This design was run with modified .lib files in place of the original ASAP7 PDK's. Gate delays, capacitances and power were changed (see the excerpt below), so these are not the results of the original ASAP7. The PDK's .lef, .gds and wire RC files are unchanged.

## src/rtl/pending_encoder_32to5.sv

```systemverilog
// pending_encoder_32to5: collects one-hot request lines into a pending register
// and offers the index of the winning request over a valid/ready handshake.
// Each completed transfer retires the bit that was served.
// Selection is lowest-index-first by default. Define PENDING_ENC_ROUND_ROBIN_EN
// to select round-robin starting just after the last granted index.
module pending_encoder_32to5 (
  input  logic        clock,
  input  logic        ctrl_reset,
  input  logic [31:0] set_mask,
  input  logic        en,
  input  logic        out_ready,
  output logic        out_valid,
  output logic [4:0]  out_index,
  output logic [31:0] pending,
  output logic [5:0]  pending_count
);

  localparam int unsigned N  = 32;
  localparam int unsigned IW = 5;
  localparam int unsigned CW = 6;

  logic [N-1:0]  pending_q, pending_d;
  logic          out_valid_q, out_valid_d;
  logic [IW-1:0] out_index_q, out_index_d;
  logic [CW-1:0] pending_count_q, pending_count_d;

  logic          xfer_c;
  logic [N-1:0]  grant_oh_c;
  logic [N-1:0]  nxt_c;
  logic [IW-1:0] sel_c;
  logic [CW-1:0] popcnt_c;

  // Handshake, retirement of the served bit, and merge of new requests (set wins)
  always_comb begin
    xfer_c     = out_valid_q & out_ready & en;
    grant_oh_c = '0;
    if (xfer_c) grant_oh_c = N'(1) << out_index_q;
    nxt_c      = (pending_q & ~grant_oh_c) | set_mask;
  end

  // Population count of the next pending vector
  always_comb begin
    popcnt_c = '0;
    for (int unsigned i = 0; i < N; i++) begin
      popcnt_c = popcnt_c + CW'(nxt_c[i]);
    end
  end

`ifdef PENDING_ENC_ROUND_ROBIN_EN
  logic [IW-1:0] last_grant_q, last_grant_d;
  logic [IW-1:0] start_c;
  logic          found_c;

  // Remember the index of the most recent transfer
  always_comb begin
    last_grant_d = last_grant_q;
    if (xfer_c) last_grant_d = out_index_q;
  end

  // Round-robin search from the slot after the last grant, wrapping 31->0
  always_comb begin
    start_c = last_grant_d + IW'(1);
    sel_c   = '0;
    found_c = 1'b0;
    for (int unsigned i = 0; i < N; i++) begin
      if (!found_c && nxt_c[IW'(start_c + IW'(i))]) begin
        sel_c   = IW'(start_c + IW'(i));
        found_c = 1'b1;
      end
    end
  end

  // Last-grant register; reset to 31 so the first search begins at index 0
  always_ff @(posedge clock or posedge ctrl_reset) begin
    if (ctrl_reset) last_grant_q <= IW'(N - 1);
    else            last_grant_q <= last_grant_d;
  end
`else
  // Fixed priority: lowest set index wins, 0 when nothing is pending
  always_comb begin
    sel_c = '0;
    for (int i = int'(N) - 1; i >= 0; i--) begin
      if (nxt_c[i]) sel_c = IW'(i);
    end
  end
`endif

  // Next-state: freeze on en=0; hold the offered code while stalled
  always_comb begin
    pending_d       = pending_q;
    pending_count_d = pending_count_q;
    out_valid_d     = out_valid_q;
    out_index_d     = out_index_q;
    if (en) begin
      pending_d       = nxt_c;
      pending_count_d = popcnt_c;
      if (!(out_valid_q && !xfer_c)) begin
        out_valid_d = |nxt_c;
        out_index_d = sel_c;
      end
    end
  end

  // State registers
  always_ff @(posedge clock or posedge ctrl_reset) begin
    if (ctrl_reset) begin
      pending_q       <= '0;
      pending_count_q <= '0;
      out_valid_q     <= 1'b0;
      out_index_q     <= '0;
    end else begin
      pending_q       <= pending_d;
      pending_count_q <= pending_count_d;
      out_valid_q     <= out_valid_d;
      out_index_q     <= out_index_d;
    end
  end

  assign pending       = pending_q;
  assign pending_count = pending_count_q;
  assign out_valid     = out_valid_q;
  assign out_index     = out_index_q;

endmodule

```

## config.mk

```make
export PLATFORM = asap7
export DESIGN_NAME = pending_encoder_32to5
export DESIGN_NICKNAME = d
export VERILOG_FILES = /design/src/rtl/pending_encoder_32to5.sv
export SDC_FILE = /design/constraint.sdc
export NUM_CORES = 1
export LEC_CHECK = 0
export ABC_AREA = 1
export BC_NLDM_LIB_FILES = /design/modified/asap7sc7p5t_AO_RVT_FF_nldm_211120.lib /design/modified/asap7sc7p5t_INVBUF_RVT_FF_nldm_220122.lib /design/modified/asap7sc7p5t_OA_RVT_FF_nldm_211120.lib /design/modified/asap7sc7p5t_SIMPLE_RVT_FF_nldm_211120.lib /design/modified/asap7sc7p5t_SEQ_RVT_FF_nldm_220123.lib
export BUFFER_PORTS_ARGS = -buffer_cell BUFx4_ASAP7_75t_R
export CORE_AREA = 1 1 13.5 13.7
export CORNER = BC
export CTS_CLUSTER_DIAMETER = 5
export DETAILED_ROUTE_END_ITERATION = 8
export DIE_AREA = 0 0 14.5 14.7
export PLACE_DENSITY = 0.6
export SLEW_MARGIN = 20
export SYNTH_ARGS = -nofsm -noshare
export SYNTH_HDL_FRONTEND = slang
export SYNTH_SLANG_ARGS = --single-unit
```

## constraint.sdc

```tcl
# times in ps, capacitances in fF
create_clock -name clock -period 1880 [get_ports clock]
set_input_delay 94 -clock clock [delete_from_list [all_inputs] [get_ports clock]]
set_output_delay 94 -clock clock [all_outputs]
set_load 2 [all_outputs]
```

## asap7_excerpts/config.mk

```make
# From asap7/config.mk (excerpt)
# The design's config.mk overrides what is set with ?=.
export DONT_USE_CELLS          = *x1p*_ASAP7* *xp*_ASAP7*
export DONT_USE_CELLS          += SDF* ICG*
export IO_PLACER_H             ?= M4
export IO_PLACER_V             ?= M5
export PLACE_DENSITY ?= 0.60
export MIN_ROUTING_LAYER       ?= M2
export MIN_CLK_ROUTING_LAYER   ?= M4
export MAX_ROUTING_LAYER       ?= M7
```

## asap7_excerpts/tech.lef

```lef
# From asap7/lef/asap7_tech_1x_201209.lef (excerpt)
LAYER M2
  TYPE ROUTING ;
  DIRECTION HORIZONTAL ;
  WIDTH 0.018 ;
  PITCH 0.045 0.036 ;
END M2
LAYER M3
  TYPE ROUTING ;
  DIRECTION VERTICAL ;
  PITCH 0.036 ;
  WIDTH 0.018 ;
END M3
LAYER M4
  TYPE ROUTING ;
  DIRECTION HORIZONTAL ;
  PITCH 0.048 ;
  WIDTH 0.024 ;
END M4
LAYER M5
  TYPE ROUTING ;
  DIRECTION VERTICAL ;
  PITCH 0.048 ;
  WIDTH 0.024 ;
END M5
LAYER M6
  TYPE ROUTING ;
  DIRECTION HORIZONTAL ;
  PITCH 0.064 ;
  WIDTH 0.032 ;
END M6
LAYER M7
  TYPE ROUTING ;
  DIRECTION VERTICAL ;
  PITCH 0.064 ;
  WIDTH 0.032 ;
  TYPE ROUTING ;
  DIRECTION VERTICAL ;
END M7
# From asap7/lef/asap7sc7p5t_28_R_1x_220121a.lef (excerpt)
SITE asap7sc7p5t
  CLASS CORE ;
  SIZE 0.054 BY 0.270 ;
END asap7sc7p5t
```

## asap7_excerpts/setRC.tcl

```tcl
# From asap7/setRC.tcl (excerpt)
# kohm/um and fF/um, for estimates until the routed wires are extracted.
set_layer_rc -layer M2 -resistance 4.62311E-02 -capacitance 1.84542E-01
set_layer_rc -layer M3 -resistance 3.63251E-02 -capacitance 1.53955E-01
set_layer_rc -layer M4 -resistance 2.03083E-02 -capacitance 1.89434E-01
set_layer_rc -layer M5 -resistance 1.93005E-02 -capacitance 1.71593E-01
set_layer_rc -layer M6 -resistance 1.18619E-02 -capacitance 1.76146E-01
set_layer_rc -layer M7 -resistance 1.25311E-02 -capacitance 1.47030E-01
set_wire_rc -signal -resistance 3.23151E-02 -capacitance 1.73323E-01
set_wire_rc -clock -resistance 5.13971E-02 -capacitance 1.44549E-01
```

## asap7_excerpts/modified/cells.lib

```liberty
/* modified .lib: these are not the original PDK's values */
/* Excerpt of the modified library that the flow read. Cells: for some kinds of gate, the type with
   the most total area after synthesis. It also covers part of the worst setup path after synthesis.
   Some of that path's arcs have their delay table, with only the index points near the path's slews
   and loads. Of an arc's conditions, only those that set its delay on the path are kept. Further
   tables are examples, with their first few index points only. Units and nominal conditions, the
   same in each file, are given once. Other cells, attributes and tables are omitted. */
/* /design/modified/asap7sc7p5t_AO_RVT_FF_nldm_211120.lib (modified) */
library (asap7sc7p5t_AO_RVT_FF_nldm_211120) {
  delay_model : table_lookup;
  capacitive_load_unit (1,ff);
  leakage_power_unit : "1pW";
  time_unit : "1ps";
  voltage_unit : "1V";
  input_threshold_pct_fall : 50;
  input_threshold_pct_rise : 50;
  nom_voltage : 0.77;
  output_threshold_pct_fall : 50;
  output_threshold_pct_rise : 50;
  slew_lower_threshold_pct_fall : 10;
  slew_lower_threshold_pct_rise : 10;
  slew_upper_threshold_pct_fall : 90;
  slew_upper_threshold_pct_rise : 90;
  lu_table_template (delay_template_7x7_x1) {
    variable_1 : input_net_transition;
    variable_2 : total_output_net_capacitance;
  }
  cell (AO21x1_ASAP7_75t_R) {
    area : 0.08748;
    leakage_power () {
      value : 67.2524;
    }
    pin (Y) {
      direction : output;
      function : "(A1 * A2) + (B)";
      max_capacitance : 46.08;
      timing () {
        related_pin : "A1";
        timing_sense : positive_unate;
        timing_type : combinational;
        cell_rise (delay_template_7x7_x1) {
          index_1 ("5, 10");
          index_2 ("0.72, 1.44");
          values ( \
            "9.72135, 11.5147", \
            "10.4135, 12.2098" \
          );
        }
      }
    }
    pin (A1) {
      direction : input;
      capacitance : 0.489806;
      rise_capacitance : 0.489806;
      fall_capacitance : 0.483162;
    }
    pin (A2) {
      direction : input;
      capacitance : 0.500997;
      rise_capacitance : 0.500997;
      fall_capacitance : 0.500861;
    }
    pin (B) {
      direction : input;
      capacitance : 0.501226;
      rise_capacitance : 0.495186;
      fall_capacitance : 0.501226;
    }
  }
}
/* /design/modified/asap7sc7p5t_INVBUF_RVT_FF_nldm_220122.lib (modified) */
library (asap7sc7p5t_INVBUF_RVT_FF_nldm_211120) {
  lu_table_template (delay_template_7x7_x1) {
    variable_1 : input_net_transition;
    variable_2 : total_output_net_capacitance;
  }
  cell (BUFx2_ASAP7_75t_R) {
    area : 0.0729;
    leakage_power () {
      value : 79.1505;
    }
    pin (Y) {
      direction : output;
      function : "A";
      max_capacitance : 92.16;
    }
    pin (A) {
      direction : input;
      capacitance : 0.542419;
      rise_capacitance : 0.542419;
      fall_capacitance : 0.542104;
    }
  }
  cell (BUFx6f_ASAP7_75t_R) {
    area : 0.1458;
    pin (Y) {
      direction : output;
      function : "A";
      max_capacitance : 184.32;
      timing () {
        related_pin : "A";
        timing_sense : positive_unate;
        timing_type : combinational;
        cell_rise (delay_template_7x7_x1) {
          index_1 ("10, 20");
          index_2 ("2.88, 5.76, 11.52");
          values ( \
            "9.69395, 10.9784, 13.1915", \
            "11.6207, 12.9201, 15.1428" \
          );
        }
      }
    }
    pin (A) {
      direction : input;
      capacitance : 1.25317;
      rise_capacitance : 1.25317;
      fall_capacitance : 1.24984;
    }
  }
  cell (INVx1_ASAP7_75t_R) {
    area : 0.04374;
    leakage_power () {
      value : 50.2289;
    }
    pin (Y) {
      direction : output;
      function : "!A";
      max_capacitance : 46.08;
      timing () {
        related_pin : "A";
        timing_sense : negative_unate;
        timing_type : combinational;
        cell_fall (delay_template_7x7_x1) {
          index_1 ("10, 20");
          index_2 ("1.44, 2.88");
          values ( \
            "7.77798, 11.1423", \
            "9.957, 14.0717" \
          );
        }
      }
    }
    pin (A) {
      direction : input;
      capacitance : 0.533298;
      rise_capacitance : 0.533269;
      fall_capacitance : 0.533298;
    }
  }
}
/* /design/modified/asap7sc7p5t_OA_RVT_FF_nldm_211120.lib (modified) */
library (asap7sc7p5t_OA_RVT_FF_nldm_211120) {
  lu_table_template (delay_template_7x7_x1) {
    variable_1 : input_net_transition;
    variable_2 : total_output_net_capacitance;
  }
  cell (OA21x2_ASAP7_75t_R) {
    area : 0.10206;
    leakage_power () {
      value : 131.416;
    }
    pin (Y) {
      direction : output;
      function : "(A1 * B) + (A2 * B)";
      max_capacitance : 92.16;
      timing () {
        related_pin : "B";
        timing_sense : positive_unate;
        timing_type : combinational;
        when : "(A1 * A2)";
        cell_fall (delay_template_7x7_x1) {
          index_1 ("20, 40");
          index_2 ("1.44, 2.88");
          values ( \
            "18.5681, 20.8311", \
            "23.4953, 25.8567" \
          );
        }
      }
    }
    pin (A1) {
      direction : input;
      capacitance : 0.556521;
      rise_capacitance : 0.549108;
      fall_capacitance : 0.556521;
    }
    pin (A2) {
      direction : input;
      capacitance : 0.583641;
      rise_capacitance : 0.583641;
      fall_capacitance : 0.583579;
    }
    pin (B) {
      direction : input;
      capacitance : 0.572689;
      rise_capacitance : 0.572689;
      fall_capacitance : 0.566327;
    }
  }
}
/* /design/modified/asap7sc7p5t_SIMPLE_RVT_FF_nldm_211120.lib (modified) */
library (asap7sc7p5t_SIMPLE_RVT_FF_nldm_250407) {
  lu_table_template (delay_template_7x7) {
    variable_1 : input_net_transition;
    variable_2 : total_output_net_capacitance;
  }
  power_lut_template (power_template_7x7) {
    variable_1 : input_transition_time;
    variable_2 : total_output_net_capacitance;
  }
  cell (AND3x1_ASAP7_75t_R) {
    area : 0.08748;
    cell_leakage_power : 93.4993;
    leakage_power () {
      value : 93.4993;
    }
    pin (Y) {
      direction : output;
      function : "(A * B * C)";
      max_capacitance : 46.08;
    }
    pin (A) {
      direction : input;
      capacitance : 0.542257;
      rise_capacitance : 0.54151;
      fall_capacitance : 0.542257;
    }
    pin (B) {
      direction : input;
      capacitance : 0.508331;
      rise_capacitance : 0.508331;
      fall_capacitance : 0.499059;
    }
    pin (C) {
      direction : input;
      capacitance : 0.535696;
      rise_capacitance : 0.535696;
      fall_capacitance : 0.525787;
    }
  }
  cell (AND4x1_ASAP7_75t_R) {
    area : 0.10206;
    pin (Y) {
      direction : output;
      function : "(A * B * C * D)";
      max_capacitance : 46.08;
      timing () {
        related_pin : "D";
        timing_sense : positive_unate;
        timing_type : combinational;
        cell_rise (delay_template_7x7) {
          index_1 ("5, 10");
          index_2 ("0.72, 1.44");
          values ( \
            "25.418, 28.8248", \
            "26.1224, 29.526" \
          );
        }
      }
    }
    pin (A) {
      direction : input;
      capacitance : 0.5458;
      rise_capacitance : 0.544802;
      fall_capacitance : 0.5458;
    }
    pin (B) {
      direction : input;
      capacitance : 0.509503;
      rise_capacitance : 0.509503;
      fall_capacitance : 0.500752;
    }
    pin (C) {
      direction : input;
      capacitance : 0.508052;
      rise_capacitance : 0.508052;
      fall_capacitance : 0.498525;
    }
    pin (D) {
      direction : input;
      capacitance : 0.522946;
      rise_capacitance : 0.522946;
      fall_capacitance : 0.512814;
    }
  }
  cell (FAx1_ASAP7_75t_R) {
    area : 0.20412;
    cell_leakage_power : 136.704;
    leakage_power () {
      value : 136.704;
    }
    pin (CON) {
      direction : output;
      function : "(!A * !B) + (!A * !CI) + (!B * !CI)";
      max_capacitance : 46.08;
      timing () {
        related_pin : "B";
        timing_sense : negative_unate;
        timing_type : combinational;
        when : "(A * !CI)";
        cell_fall (delay_template_7x7) {
          index_1 ("5, 10, 20, 40");
          index_2 ("0.72, 1.44, 2.88");
          values ( \
            "15.9638, 19.9216, 27.6265", \
            "17.77, 21.7806, 29.5282", \
            "21.5667, 25.6098, 33.4267", \
            "26.9981, 32.2282, 41.1991" \
          );
        }
      }
      internal_power () {
        related_pin : "CI";
        rise_power (power_template_7x7) {
          index_1 ("5, 10");
          index_2 ("0.72, 1.44, 2.88");
          values ( \
            "0.924625, 0.930994, 0.935684", \
            "0.911018, 0.921004, 0.929629" \
          );
        }
      }
    }
    pin (SN) {
      direction : output;
      function : "(A * B * !CI) + (A * !B * CI) + (!A * B * CI) + (!A * !B * !CI)";
      max_capacitance : 46.08;
    }
    pin (A) {
      direction : input;
      capacitance : 1.71636;
      rise_capacitance : 1.71636;
      fall_capacitance : 1.71478;
    }
    pin (B) {
      direction : input;
      capacitance : 1.88326;
      rise_capacitance : 1.88052;
      fall_capacitance : 1.88326;
    }
    pin (CI) {
      direction : input;
      capacitance : 1.38708;
      rise_capacitance : 1.38519;
      fall_capacitance : 1.38708;
    }
  }
  cell (NAND2x1_ASAP7_75t_R) {
    area : 0.08748;
    cell_leakage_power : 68.6414;
    leakage_power () {
      value : 68.6414;
    }
    pin (Y) {
      direction : output;
      function : "(!A) + (!B)";
      max_capacitance : 46.08;
      timing () {
        related_pin : "A";
        timing_sense : negative_unate;
        timing_type : combinational;
        cell_rise (delay_template_7x7) {
          index_1 ("5, 10, 20");
          index_2 ("0.72, 1.44");
          values ( \
            "7.83249, 9.85477", \
            "9.48792, 11.5223", \
            "12.4172, 14.8378" \
          );
        }
      }
    }
    pin (A) {
      direction : input;
      capacitance : 0.722917;
      rise_capacitance : 0.722917;
      fall_capacitance : 0.700358;
    }
    pin (B) {
      direction : input;
      capacitance : 0.723969;
      rise_capacitance : 0.72289;
      fall_capacitance : 0.723969;
    }
  }
  cell (NOR2x1_ASAP7_75t_R) {
    area : 0.08748;
    cell_leakage_power : 55.5062;
    leakage_power () {
      value : 55.5062;
    }
    pin (Y) {
      direction : output;
      function : "(!A * !B)";
      max_capacitance : 46.08;
      timing () {
        related_pin : "B";
        timing_sense : negative_unate;
        timing_type : combinational;
        cell_rise (delay_template_7x7) {
          index_1 ("5, 10");
          index_2 ("0.72, 1.44, 2.88");
          values ( \
            "4.89789, 6.50701, 9.61048", \
            "6.02761, 7.73268, 10.8615" \
          );
        }
      }
      internal_power () {
        related_pin : "B";
        rise_power (power_template_7x7) {
          index_1 ("5, 10");
          index_2 ("0.72, 1.44, 2.88");
          values ( \
            "0.990721, 1.01362, 1.03203", \
            "0.965265, 0.984252, 1.00927" \
          );
        }
      }
    }
    pin (A) {
      direction : input;
      capacitance : 0.784397;
      rise_capacitance : 0.75798;
      fall_capacitance : 0.784397;
    }
    pin (B) {
      direction : input;
      capacitance : 0.795017;
      rise_capacitance : 0.795017;
      fall_capacitance : 0.793606;
    }
  }
  cell (OR4x1_ASAP7_75t_R) {
    area : 0.10206;
    cell_leakage_power : 75.1191;
    leakage_power () {
      value : 75.1191;
    }
    pin (Y) {
      direction : output;
      function : "(A) + (B) + (C) + (D)";
      max_capacitance : 46.08;
      timing () {
        related_pin : "A";
        timing_sense : positive_unate;
        timing_type : combinational;
        cell_rise (delay_template_7x7) {
          index_1 ("5, 10");
          index_2 ("0.72, 1.44");
          values ( \
            "7.45113, 8.98959", \
            "8.51577, 10.0561" \
          );
        }
      }
    }
    pin (A) {
      direction : input;
      capacitance : 0.617514;
      rise_capacitance : 0.617514;
      fall_capacitance : 0.616057;
    }
    pin (B) {
      direction : input;
      capacitance : 0.576826;
      rise_capacitance : 0.566015;
      fall_capacitance : 0.576826;
    }
    pin (C) {
      direction : input;
      capacitance : 0.575594;
      rise_capacitance : 0.563686;
      fall_capacitance : 0.575594;
    }
    pin (D) {
      direction : input;
      capacitance : 0.592616;
      rise_capacitance : 0.57967;
      fall_capacitance : 0.592616;
    }
  }
  cell (TIEHIx1_ASAP7_75t_R) {
    area : 0.04374;
    cell_leakage_power : 1.25403;
    leakage_power () {
      value : 1.25403;
    }
    pin (H) {
      direction : output;
      function : "1";
    }
  }
  cell (XOR2x2_ASAP7_75t_R) {
    area : 0.16038;
    cell_leakage_power : 271.278;
    leakage_power () {
      value : 271.278;
    }
    pin (Y) {
      direction : output;
      function : "(A * !B) + (!A * B)";
      max_capacitance : 92.16;
      timing () {
        related_pin : "A";
        timing_sense : non_unate;
        timing_type : combinational;
        cell_rise (delay_template_7x7) {
          index_1 ("5, 10");
          index_2 ("1.44, 2.88");
          values ( \
            "18.7767, 20.8782", \
            "19.9694, 22.0742" \
          );
        }
      }
    }
    pin (A) {
      direction : input;
      capacitance : 0.826536;
      rise_capacitance : 0.762537;
      fall_capacitance : 0.826536;
    }
    pin (B) {
      direction : input;
      capacitance : 0.897844;
      rise_capacitance : 0.897844;
      fall_capacitance : 0.892416;
    }
  }
}
/* /design/modified/asap7sc7p5t_SEQ_RVT_FF_nldm_220123.lib (modified) */
library (asap7sc7p5t_SEQ_RVT_FF_nldm_220123) {
  lu_table_template (delay_template_7x7) {
    variable_1 : input_net_transition;
    variable_2 : total_output_net_capacitance;
  }
  power_lut_template (passive_power_template_7x1) {
    variable_1 : input_transition_time;
  }
  cell (DFFASRHQNx1_ASAP7_75t_R) {
    area : 0.37908;
    leakage_power () {
      value : 213.552;
    }
    pin (QN) {
      direction : output;
      function : "IQN";
      max_capacitance : 46.08;
      timing () {
        related_pin : "CLK";
        timing_sense : non_unate;
        timing_type : rising_edge;
        cell_rise (delay_template_7x7) {
          index_1 ("5, 10");
          index_2 ("0.72, 1.44");
          values ( \
            "31.0329, 33.9997", \
            "32.3056, 35.2808" \
          );
        }
      }
    }
    pin (CLK) {
      direction : input;
      capacitance : 0.503152;
      rise_capacitance : 0.503152;
      fall_capacitance : 0.502958;
      internal_power () {
        when : "(!D * !RESETN * !SETN * !QN)";
        rise_power (passive_power_template_7x1) {
          index_1 ("5, 10, 20");
          values ( \
            "0.672345, 0.662617, 0.653194" \
          );
        }
      }
    }
    pin (D) {
      direction : input;
      capacitance : 0.623429;
      rise_capacitance : 0.623429;
      fall_capacitance : 0.620511;
    }
    pin (RESETN) {
      direction : input;
      capacitance : 0.802909;
      rise_capacitance : 0.802909;
      fall_capacitance : 0.800303;
    }
    pin (SETN) {
      direction : input;
      capacitance : 1.16446;
      rise_capacitance : 1.16211;
      fall_capacitance : 1.16446;
    }
    ff (IQN,IQNN) {
      clear : "!SETN";
      clocked_on : "CLK";
      next_state : "!D";
      preset : "!RESETN";
    }
  }
}
```

Results with the modified .lib:
Yosys cells after proc, flatten, opt, wreduce, memory -nomap -nowiden
Cells that the tools add are included.
{"block": "totals", "reg_bits": 44, "latch_bits": 0, "ram_bits": 0, "romBits": 0, "input_bits": 36, "elab_cells": 79, "memories": 0}
{"block": "op_classes", "n_addsub": 31, "n_mul": 0, "div": 0, "magnitude_cmp": 0, "n_eq_ne": 0, "shifts": 1, "muxes": 33, "bitwise": 6, "n_reduce_logical": 4}
{"cell": "$mux W5", "n": 32}
{"cell": "$add A6 B1 Y6", "n": 26}
{"cell": "$and A32 B32 Y32", "n": 1}
{"cell": "$mux W32", "n": 1}
{"cell": "$not A32 Y32", "n": 1}
{"cell": "$or A32 B32 Y32", "n": 1}
{"cell": "$reduce_or A32 Y1", "n": 1}
{"cell": "$shl A1 B5 Y32 const A", "n": 1}
{"cell": "$add A5 B1 Y6", "n": 1}
{"cell": "$add A4 B1 Y5", "n": 1}
{"cell": "$add A3 B1 Y4", "n": 1}
{"cell": "$add A2 B1 Y3", "n": 1}
{"cell": "$add A1 B1 Y2", "n": 1}
{"cell": "$and A1 B1 Y1", "n": 2}
{"cell": "$reduce_and A2 Y1", "n": 1}
{"cell": "$logic_and A1 B1 Y1", "n": 1}
{"cell": "$logic_not A1 Y1", "n": 1}
{"cell": "$not A1 Y1", "n": 1}

Depth between registers and ports, before layout
{"block": "logic_depth", "word_depth": 38, "depth_mapped": 24, "ltp_nobuf": 22}

Worst setup path before layout
OpenSTA, ideal clock, no wires.
{"block": "synth_timing", "path_kind": "input -> register", "startpoint": "input out_ready", "endpoint": "register pending_count_q[4], in the netlist pending_count[4]", "setup_time_ps": 12.3, "t_arrival_ps": 709.3, "required_ps": 1867.7, "slack_ps": 1158.4, "stages": 21, "path_buffers": 1, "cell_sequence": "AND4x1 BUFx6f INVx8 OA21x2 NOR2x1 INVx1 FAx1 FAx1 INVx1 FAx1 FAx1 FAx1 INVx1 FAx1 OA21x2 FAx1 OA21x2 AOI21x1 MAJx2 XOR2x2 AO21x1"}
{"block": "synth_between", "word_cells_on_any_way": 37, "classes_between": "31 x add/sub; 1 x mux; 5 x bitwise"}
{"element": "start: declaration", "line": "11", "text": "input logic out_ready,"}
{"element": "$and A1 B1 Y1 (2 in a row)", "line": "35", "text": "xfer_c = out_valid_q & out_ready & en;"}
{"element": "$mux W32", "line": "37", "text": "if (xfer_c) grant_oh_c = N'(1) << out_index_q;"}
{"element": "$not A32 Y32", "line": "38", "text": "nxt_c = (pending_q & ~grant_oh_c) | set_mask;"}
{"element": "$and A32 B32 Y32", "line": "38"}
{"element": "$or A32 B32 Y32", "line": "38"}
{"element": "via nxt_c[9]", "line": "29", "text": "logic [N-1:0] nxt_c;"}
{"element": "$add A6 B1 Y6 (23 in a row)", "line": "45", "text": "popcnt_c = popcnt_c + CW'(nxt_c[i]);"}
{"element": "end signal: assignment", "line": "113", "text": "pending_count_q <= pending_count_d;"}
{"element": "end: declaration", "line": "25", "text": "logic [CW-1:0] pending_count_q, pending_count_d;"}
The timed path passes the listed nets, and every way through them passes these cells.
A chain may end at the register's enable or synchronous reset.

Worst setup path after layout
{"block": "layout_timing", "startpoint": "input en", "endpoint": "register pending_count_q[3], in the netlist pending_count[3]"}
{"block": "layout_between", "word_cells_on_any_way": 36, "classes_between": "31 x add/sub; 1 x mux; 4 x bitwise"}
{"element": "start: declaration", "line": "10", "text": "input logic en,"}
{"element": "$and A1 B1 Y1", "line": "35"}
{"element": "$mux W32", "line": "37"}
{"element": "$not A32 Y32", "line": "38"}
{"element": "$and A32 B32 Y32", "line": "38"}
{"element": "$or A32 B32 Y32", "line": "38"}
{"element": "via nxt_c[9]", "line": "29"}
{"element": "$add A6 B1 Y6 (23 in a row)", "line": "45"}
The timed path passes the listed nets, and every way through them passes these cells.

Cells and area after synthesis, for the excerpt's cell types
{"cell": "DFFASRHQNx1", "n": 44, "area_um2": 16.680}
{"cell": "NOR2x1", "n": 68, "area_um2": 5.949}
{"cell": "FAx1", "n": 25, "area_um2": 5.103}
{"cell": "AO21x1", "n": 43, "area_um2": 3.762}
{"cell": "INVx1", "n": 86, "area_um2": 3.762}
{"cell": "OA21x2", "n": 22, "area_um2": 2.245}
{"cell": "NAND2x1", "n": 22, "area_um2": 1.925}
{"cell": "XOR2x2", "n": 6, "area_um2": 0.962}
{"cell": "OR4x1", "n": 8, "area_um2": 0.816}
{"cell": "AND3x1", "n": 9, "area_um2": 0.787}
{"cell": "BUFx2", "n": 10, "area_um2": 0.729}
{"cell": "BUFx6f", "n": 3, "area_um2": 0.437}
{"cell": "AND4x1", "n": 3, "area_um2": 0.306}
{"cell": "TIEHIx1", "n": 1, "area_um2": 0.044}
{"cell": "other types (22)", "n": 86, "area_um2": 10.031}
{"cell": "total", "n": 436, "area_um2": 53.538}

Slew, load and delay along the worst setup path after synthesis
OpenSTA, ideal clock, no wires.
{"block": "synth_path_start", "path_kind": "input -> register", "input_arrival_ps": 94.0}
{"cell": "AND4x1", "arc": "D -> Y", "edges": "rise -> rise", "input_transition_ps": 0.0, "fanout": 1, "load_fF": 1.25, "arc_delay_ps": 27.2}
{"cell": "BUFx6f", "arc": "A -> Y", "edges": "rise -> rise", "input_transition_ps": 16.3, "fanout": 9, "load_fF": 10.71, "arc_delay_ps": 14.1}
{"cell": "INVx8", "arc": "A -> Y", "edges": "rise -> fall", "input_transition_ps": 10.8, "fanout": 8, "load_fF": 5.73, "arc_delay_ps": 6.0}
{"cell": "OA21x2", "arc": "A1 -> Y", "edges": "fall -> fall", "input_transition_ps": 6.7, "fanout": 1, "load_fF": 0.79, "arc_delay_ps": 17.5}
{"cell": "NOR2x1", "arc": "B -> Y", "edges": "fall -> rise", "input_transition_ps": 7.0, "fanout": 3, "load_fF": 2.50, "arc_delay_ps": 9.3}
{"cell": "INVx1", "arc": "A -> Y", "edges": "rise -> fall", "input_transition_ps": 14.7, "fanout": 2, "load_fF": 2.20, "arc_delay_ps": 10.8}
{"cell": "FAx1", "arc": "A -> CON", "edges": "fall -> rise", "input_transition_ps": 13.8, "fanout": 2, "load_fF": 1.66, "arc_delay_ps": 27.9}
{"cell": "FAx1", "arc": "CON -> SN", "edges": "rise -> fall", "input_transition_ps": 45.6, "fanout": 1, "load_fF": 1.39, "arc_delay_ps": 23.8}
{"cell": "FAx1", "arc": "CI -> CON", "edges": "fall -> rise", "input_transition_ps": 37.4, "fanout": 2, "load_fF": 1.07, "arc_delay_ps": 32.3}
{"cell": "FAx1", "arc": "CON -> SN", "edges": "rise -> fall", "input_transition_ps": 45.5, "fanout": 1, "load_fF": 0.53, "arc_delay_ps": 17.3}
{"cell": "INVx1", "arc": "A -> Y", "edges": "fall -> rise", "input_transition_ps": 32.1, "fanout": 1, "load_fF": 1.88, "arc_delay_ps": 15.2}
{"cell": "FAx1", "arc": "B -> CON", "edges": "rise -> fall", "input_transition_ps": 18.8, "fanout": 1, "load_fF": 1.88, "arc_delay_ps": 27.5}
{"cell": "FAx1", "arc": "CON -> SN", "edges": "fall -> rise", "input_transition_ps": 47.9, "fanout": 1, "load_fF": 1.88, "arc_delay_ps": 32.3}
{"cell": "FAx1", "arc": "B -> SN", "edges": "rise -> fall", "input_transition_ps": 64.7, "fanout": 1, "load_fF": 1.88, "arc_delay_ps": 75.2}
{"cell": "FAx1", "arc": "B -> CON", "edges": "fall -> rise", "input_transition_ps": 54.4, "fanout": 1, "load_fF": 1.72, "arc_delay_ps": 44.3}
{"cell": "FAx1", "arc": "CON -> SN", "edges": "rise -> fall", "input_transition_ps": 57.2, "fanout": 1, "load_fF": 0.53, "arc_delay_ps": 18.5}
{"cell": "INVx1", "arc": "A -> Y", "edges": "fall -> rise", "input_transition_ps": 33.0, "fanout": 1, "load_fF": 1.88, "arc_delay_ps": 15.4}
{"cell": "FAx1", "arc": "B -> SN", "edges": "rise -> fall", "input_transition_ps": 19.0, "fanout": 2, "load_fF": 1.46, "arc_delay_ps": 51.8}
{"cell": "OA21x2", "arc": "B -> Y", "edges": "fall -> fall", "input_transition_ps": 38.2, "fanout": 1, "load_fF": 1.71, "arc_delay_ps": 23.5}
{"cell": "FAx1", "arc": "A -> CON", "edges": "fall -> rise", "input_transition_ps": 9.5, "fanout": 3, "load_fF": 2.90, "arc_delay_ps": 34.9}
{"cell": "OA21x2", "arc": "A1 -> Y", "edges": "rise -> rise", "input_transition_ps": 67.2, "fanout": 1, "load_fF": 0.98, "arc_delay_ps": 29.3}
{"cell": "AOI21x1", "arc": "B -> Y", "edges": "rise -> fall", "input_transition_ps": 10.4, "fanout": 1, "load_fF": 0.90, "arc_delay_ps": 5.5}
{"cell": "MAJx2", "arc": "C -> Y", "edges": "fall -> fall", "input_transition_ps": 15.7, "fanout": 1, "load_fF": 0.83, "arc_delay_ps": 27.7}
{"cell": "XOR2x2", "arc": "A -> Y", "edges": "fall -> rise", "input_transition_ps": 9.5, "fanout": 1, "load_fF": 0.49, "arc_delay_ps": 18.5}
{"cell": "AO21x1", "arc": "A1 -> Y", "edges": "rise -> rise", "input_transition_ps": 5.0, "fanout": 1, "load_fF": 0.62, "arc_delay_ps": 9.5}
{"block": "synth_capture", "t_arrival_ps": 709.3, "required_ps": 1867.7, "slack_ps": 1158.4}

Results with the modified .lib:
==> qor.yml <==
run_status: "complete, no violations"
cts_buffers: 5
first_pass_iters: 3
synthArstFlopShare: 1.00
worst_pin_slew_ps: 152
cts_setup_buffers: 0
place.detailed.hpwl_microns: 1090
layout_common_cells: "87 x INVx1, 84 x BUFx4, 68 x NOR2x1, 44 x DFFASRHQNx1, 44 x TIEHIx1"
diodes: 0
cellLeakagePower_uw: 0.0378
grt_max_degree: 52
final_util: 0.423
row_count: 46
p_per_area_mw_per_mm2: 4260
netlist_area_sq_um: 53.5
setup_tns_ps: 0
finalHoldViolCount: 0
clockBufferDepth: 2
initial_core_util: 0.346
grt-ovfl-total: 0
worst-path-max-fanout: 51
coreArea_sq_um: 155
synth_warnings: 1
numClockSinks: 44
drc: 0
grt_pass1_wl_microns: 2030
place.gp.congestion: 0.580
max_freq_ghz: 1.24
layout_commonest_cell: "INVx1"
nets: 612
tritoncts: "built"
cts_resized: 0
fin_worst_skew_ps: 2.29
cp-start-kind: "primary input"
avgSynthCellArea_sq_um: 0.123
routed_wl_microns: 1300
slew_viol_final: 0
grt_pass1_vias: 3720
synth_cell_type_count: 36
num_vias: 4017
drive_above_1_share: 0.279
ir_drop_uv: 1880
syn_inst: 436
fp.dieArea_sq_um: 213
min_period_ps: 808
synth_ff_type: "DFFASRHQNx1"
port_buffers: 79
cts_max_level: 2
cts-root-buf: "BUFx4"
relSlewSlack: 0.524
dr.first_iter.drc_count: 68
grtUsageTotal: 0.0773
wl_per_cell_microns: 2.03
dieWidth_microns: 14.5
critical_path_class: "in -> reg"
synth.yosys.seq_area_share: 0.312
ys_ff_latch: 44
ioPinCount: 80
placed_cells: 636
cts_hold_buffers: 0
ant_nets: 0
die_y_microns: 14.7
fin_crit_sh: 0.430
critPathArrivalTime_ps: 829
setup_viol: 0
worstPathRequired_ps: 1901
clk_pin_slew_ps: 14
cap_violations: 0
viasPerCell: 6.25
fillers: 808
finalNonFillerCells: 643
endpoint_kind: "flop"
grt_setup_unrepaired: "false"
clock_latency_ps: 33
syn_to_final_growth_pct: 22.4
hold_class: "reg -> reg"
-- worst paths after layout --
check / from / end / slack [ps] / depth (start not counted)
setup / recovery: en / pending_count[3] / 1072 / 21
hold / removal: pending[23] / pending[23] / 38 / 2
setup reg to reg: out_valid / pending_count[3] / 1115 / 21
hold reg to reg: pending[23] / pending[23] / 38 / 2
max in group asynchronous: ctrl_reset / pending[13] / 1766 / 3
min in group asynchronous: ctrl_reset / pending[23] / 86 / 3
-- flip-flops by register name, indices dropped and copies added, names as in the netlist --
signal,flops
pending,32
pending_count,6
out_valid,1
out_index,5
-- per-stage QoR --
| step | hold slack [ps] | setup slack, ps | instance area [sq um] | power, uW |
|---|---|---|---|---|
| final | 38.1 | 1072 | 65.5 | 279 |
| after CTS | 38.3 | 1070 | 65.5 | 281 |
| after global routing | 39.5 | 1033 | 65.5 | 290 |
| after detailed placement | 38.1 | 1037 | 64.9 | 262 |
| after global placement | 38.2 | 1058 | 64.9 | 261 |
| after floorplan | 37.0 | 1158 | 55.4 | 239 |
-- power by group --
group	internal (uW)	switching, uW	leakage, uW
registers	75.7	3.51	0.00581
logic	113	68.2	0.0315
clock network	7.92	11.4	0.000447
total	196	83.2	0.0378
-- cells in the mapped netlist (2+ instances only) --
cell | n | area [sq um]
AND2x2 | 7 | 0.612
AND3x1 | 9 | 0.787
AND4x1 | 3 | 0.306
AO21x1 | 43 | 3.76
AOI21x1 | 27 | 3.15
BUFx2 | 10 | 0.729
BUFx3 | 2 | 0.175
BUFx6f | 3 | 0.437
DFFASRHQNx1 | 44 | 16.7
FAx1 | 25 | 5.10
INVx1 | 86 | 3.76
INVx2 | 5 | 0.292
INVx3 | 2 | 0.146
INVx4 | 5 | 0.437
NAND2x1 | 22 | 1.92
NOR2x1 | 68 | 5.95
NOR2x2 | 12 | 1.75
NOR3x1 | 2 | 0.321
OA21x2 | 22 | 2.25
OAI21x1 | 10 | 1.17
OR4x1 | 8 | 0.816
XNOR2x2 | 2 | 0.321
XOR2x2 | 6 | 0.962
-- worst max-delay path, cell delays in order --
cell and delay (ps):
BUFx4 22, AND4x1 75, INVx8 12, OA21x2 21
NOR2x1 10, INVx1 12, FAx1 58, FAx1 58
INVx1 17, FAx1 64, FAx1 81, FAx1 66
INVx1 17, FAx1 56, OA21x2 25, FAx1 31
FAx1 42, XOR2x2 29, NAND2x1 5, OA21x2 16
INVx1 6
-- final cells by class --
| class | count | area (sq um) | share of cell area |
|---|---|---|---|
| clock buffers | 5 | 0.510 | 0.00779 |
| clock inverters | 2 | 0.117 | 0.00178 |
| inverters | 100 | 4.90 | 0.0747 |
| multi-input cells | 276 | 30.6 | 0.467 |
| flip-flops and latches | 44 | 16.7 | 0.255 |
| well taps | 92 | 2.68 | 0.0409 |
| tie cells | 44 | 1.92 | 0.0294 |
| repair buffers | 80 | 8.15 | 0.124 |
-- kinds of logic after synthesis --
| family | share of synthesized area |
|---|---|
| AND/OR/NAND/NOR | 0.247 |
| buffers and inverters | 0.117 |
| AO/OA/AOI/OAI | 0.202 |
| flip-flops | 0.312 |
| adder cells (fa/ha/maj) | 0.0978 |
| XOR/XNOR | 0.0240 |
| other | 0.000817 |
-- layer usage --
metal	track usage	wire length [microns]	part of all wire
M3	0.147	608	0.47
M7	0	0	0
M4	0.0264	124	0.095
M6	0	0	0
M5	0.0173	37	0.028
M2	0.187	533	0.41
Note: power is estimated with default switching activity, not from simulation.
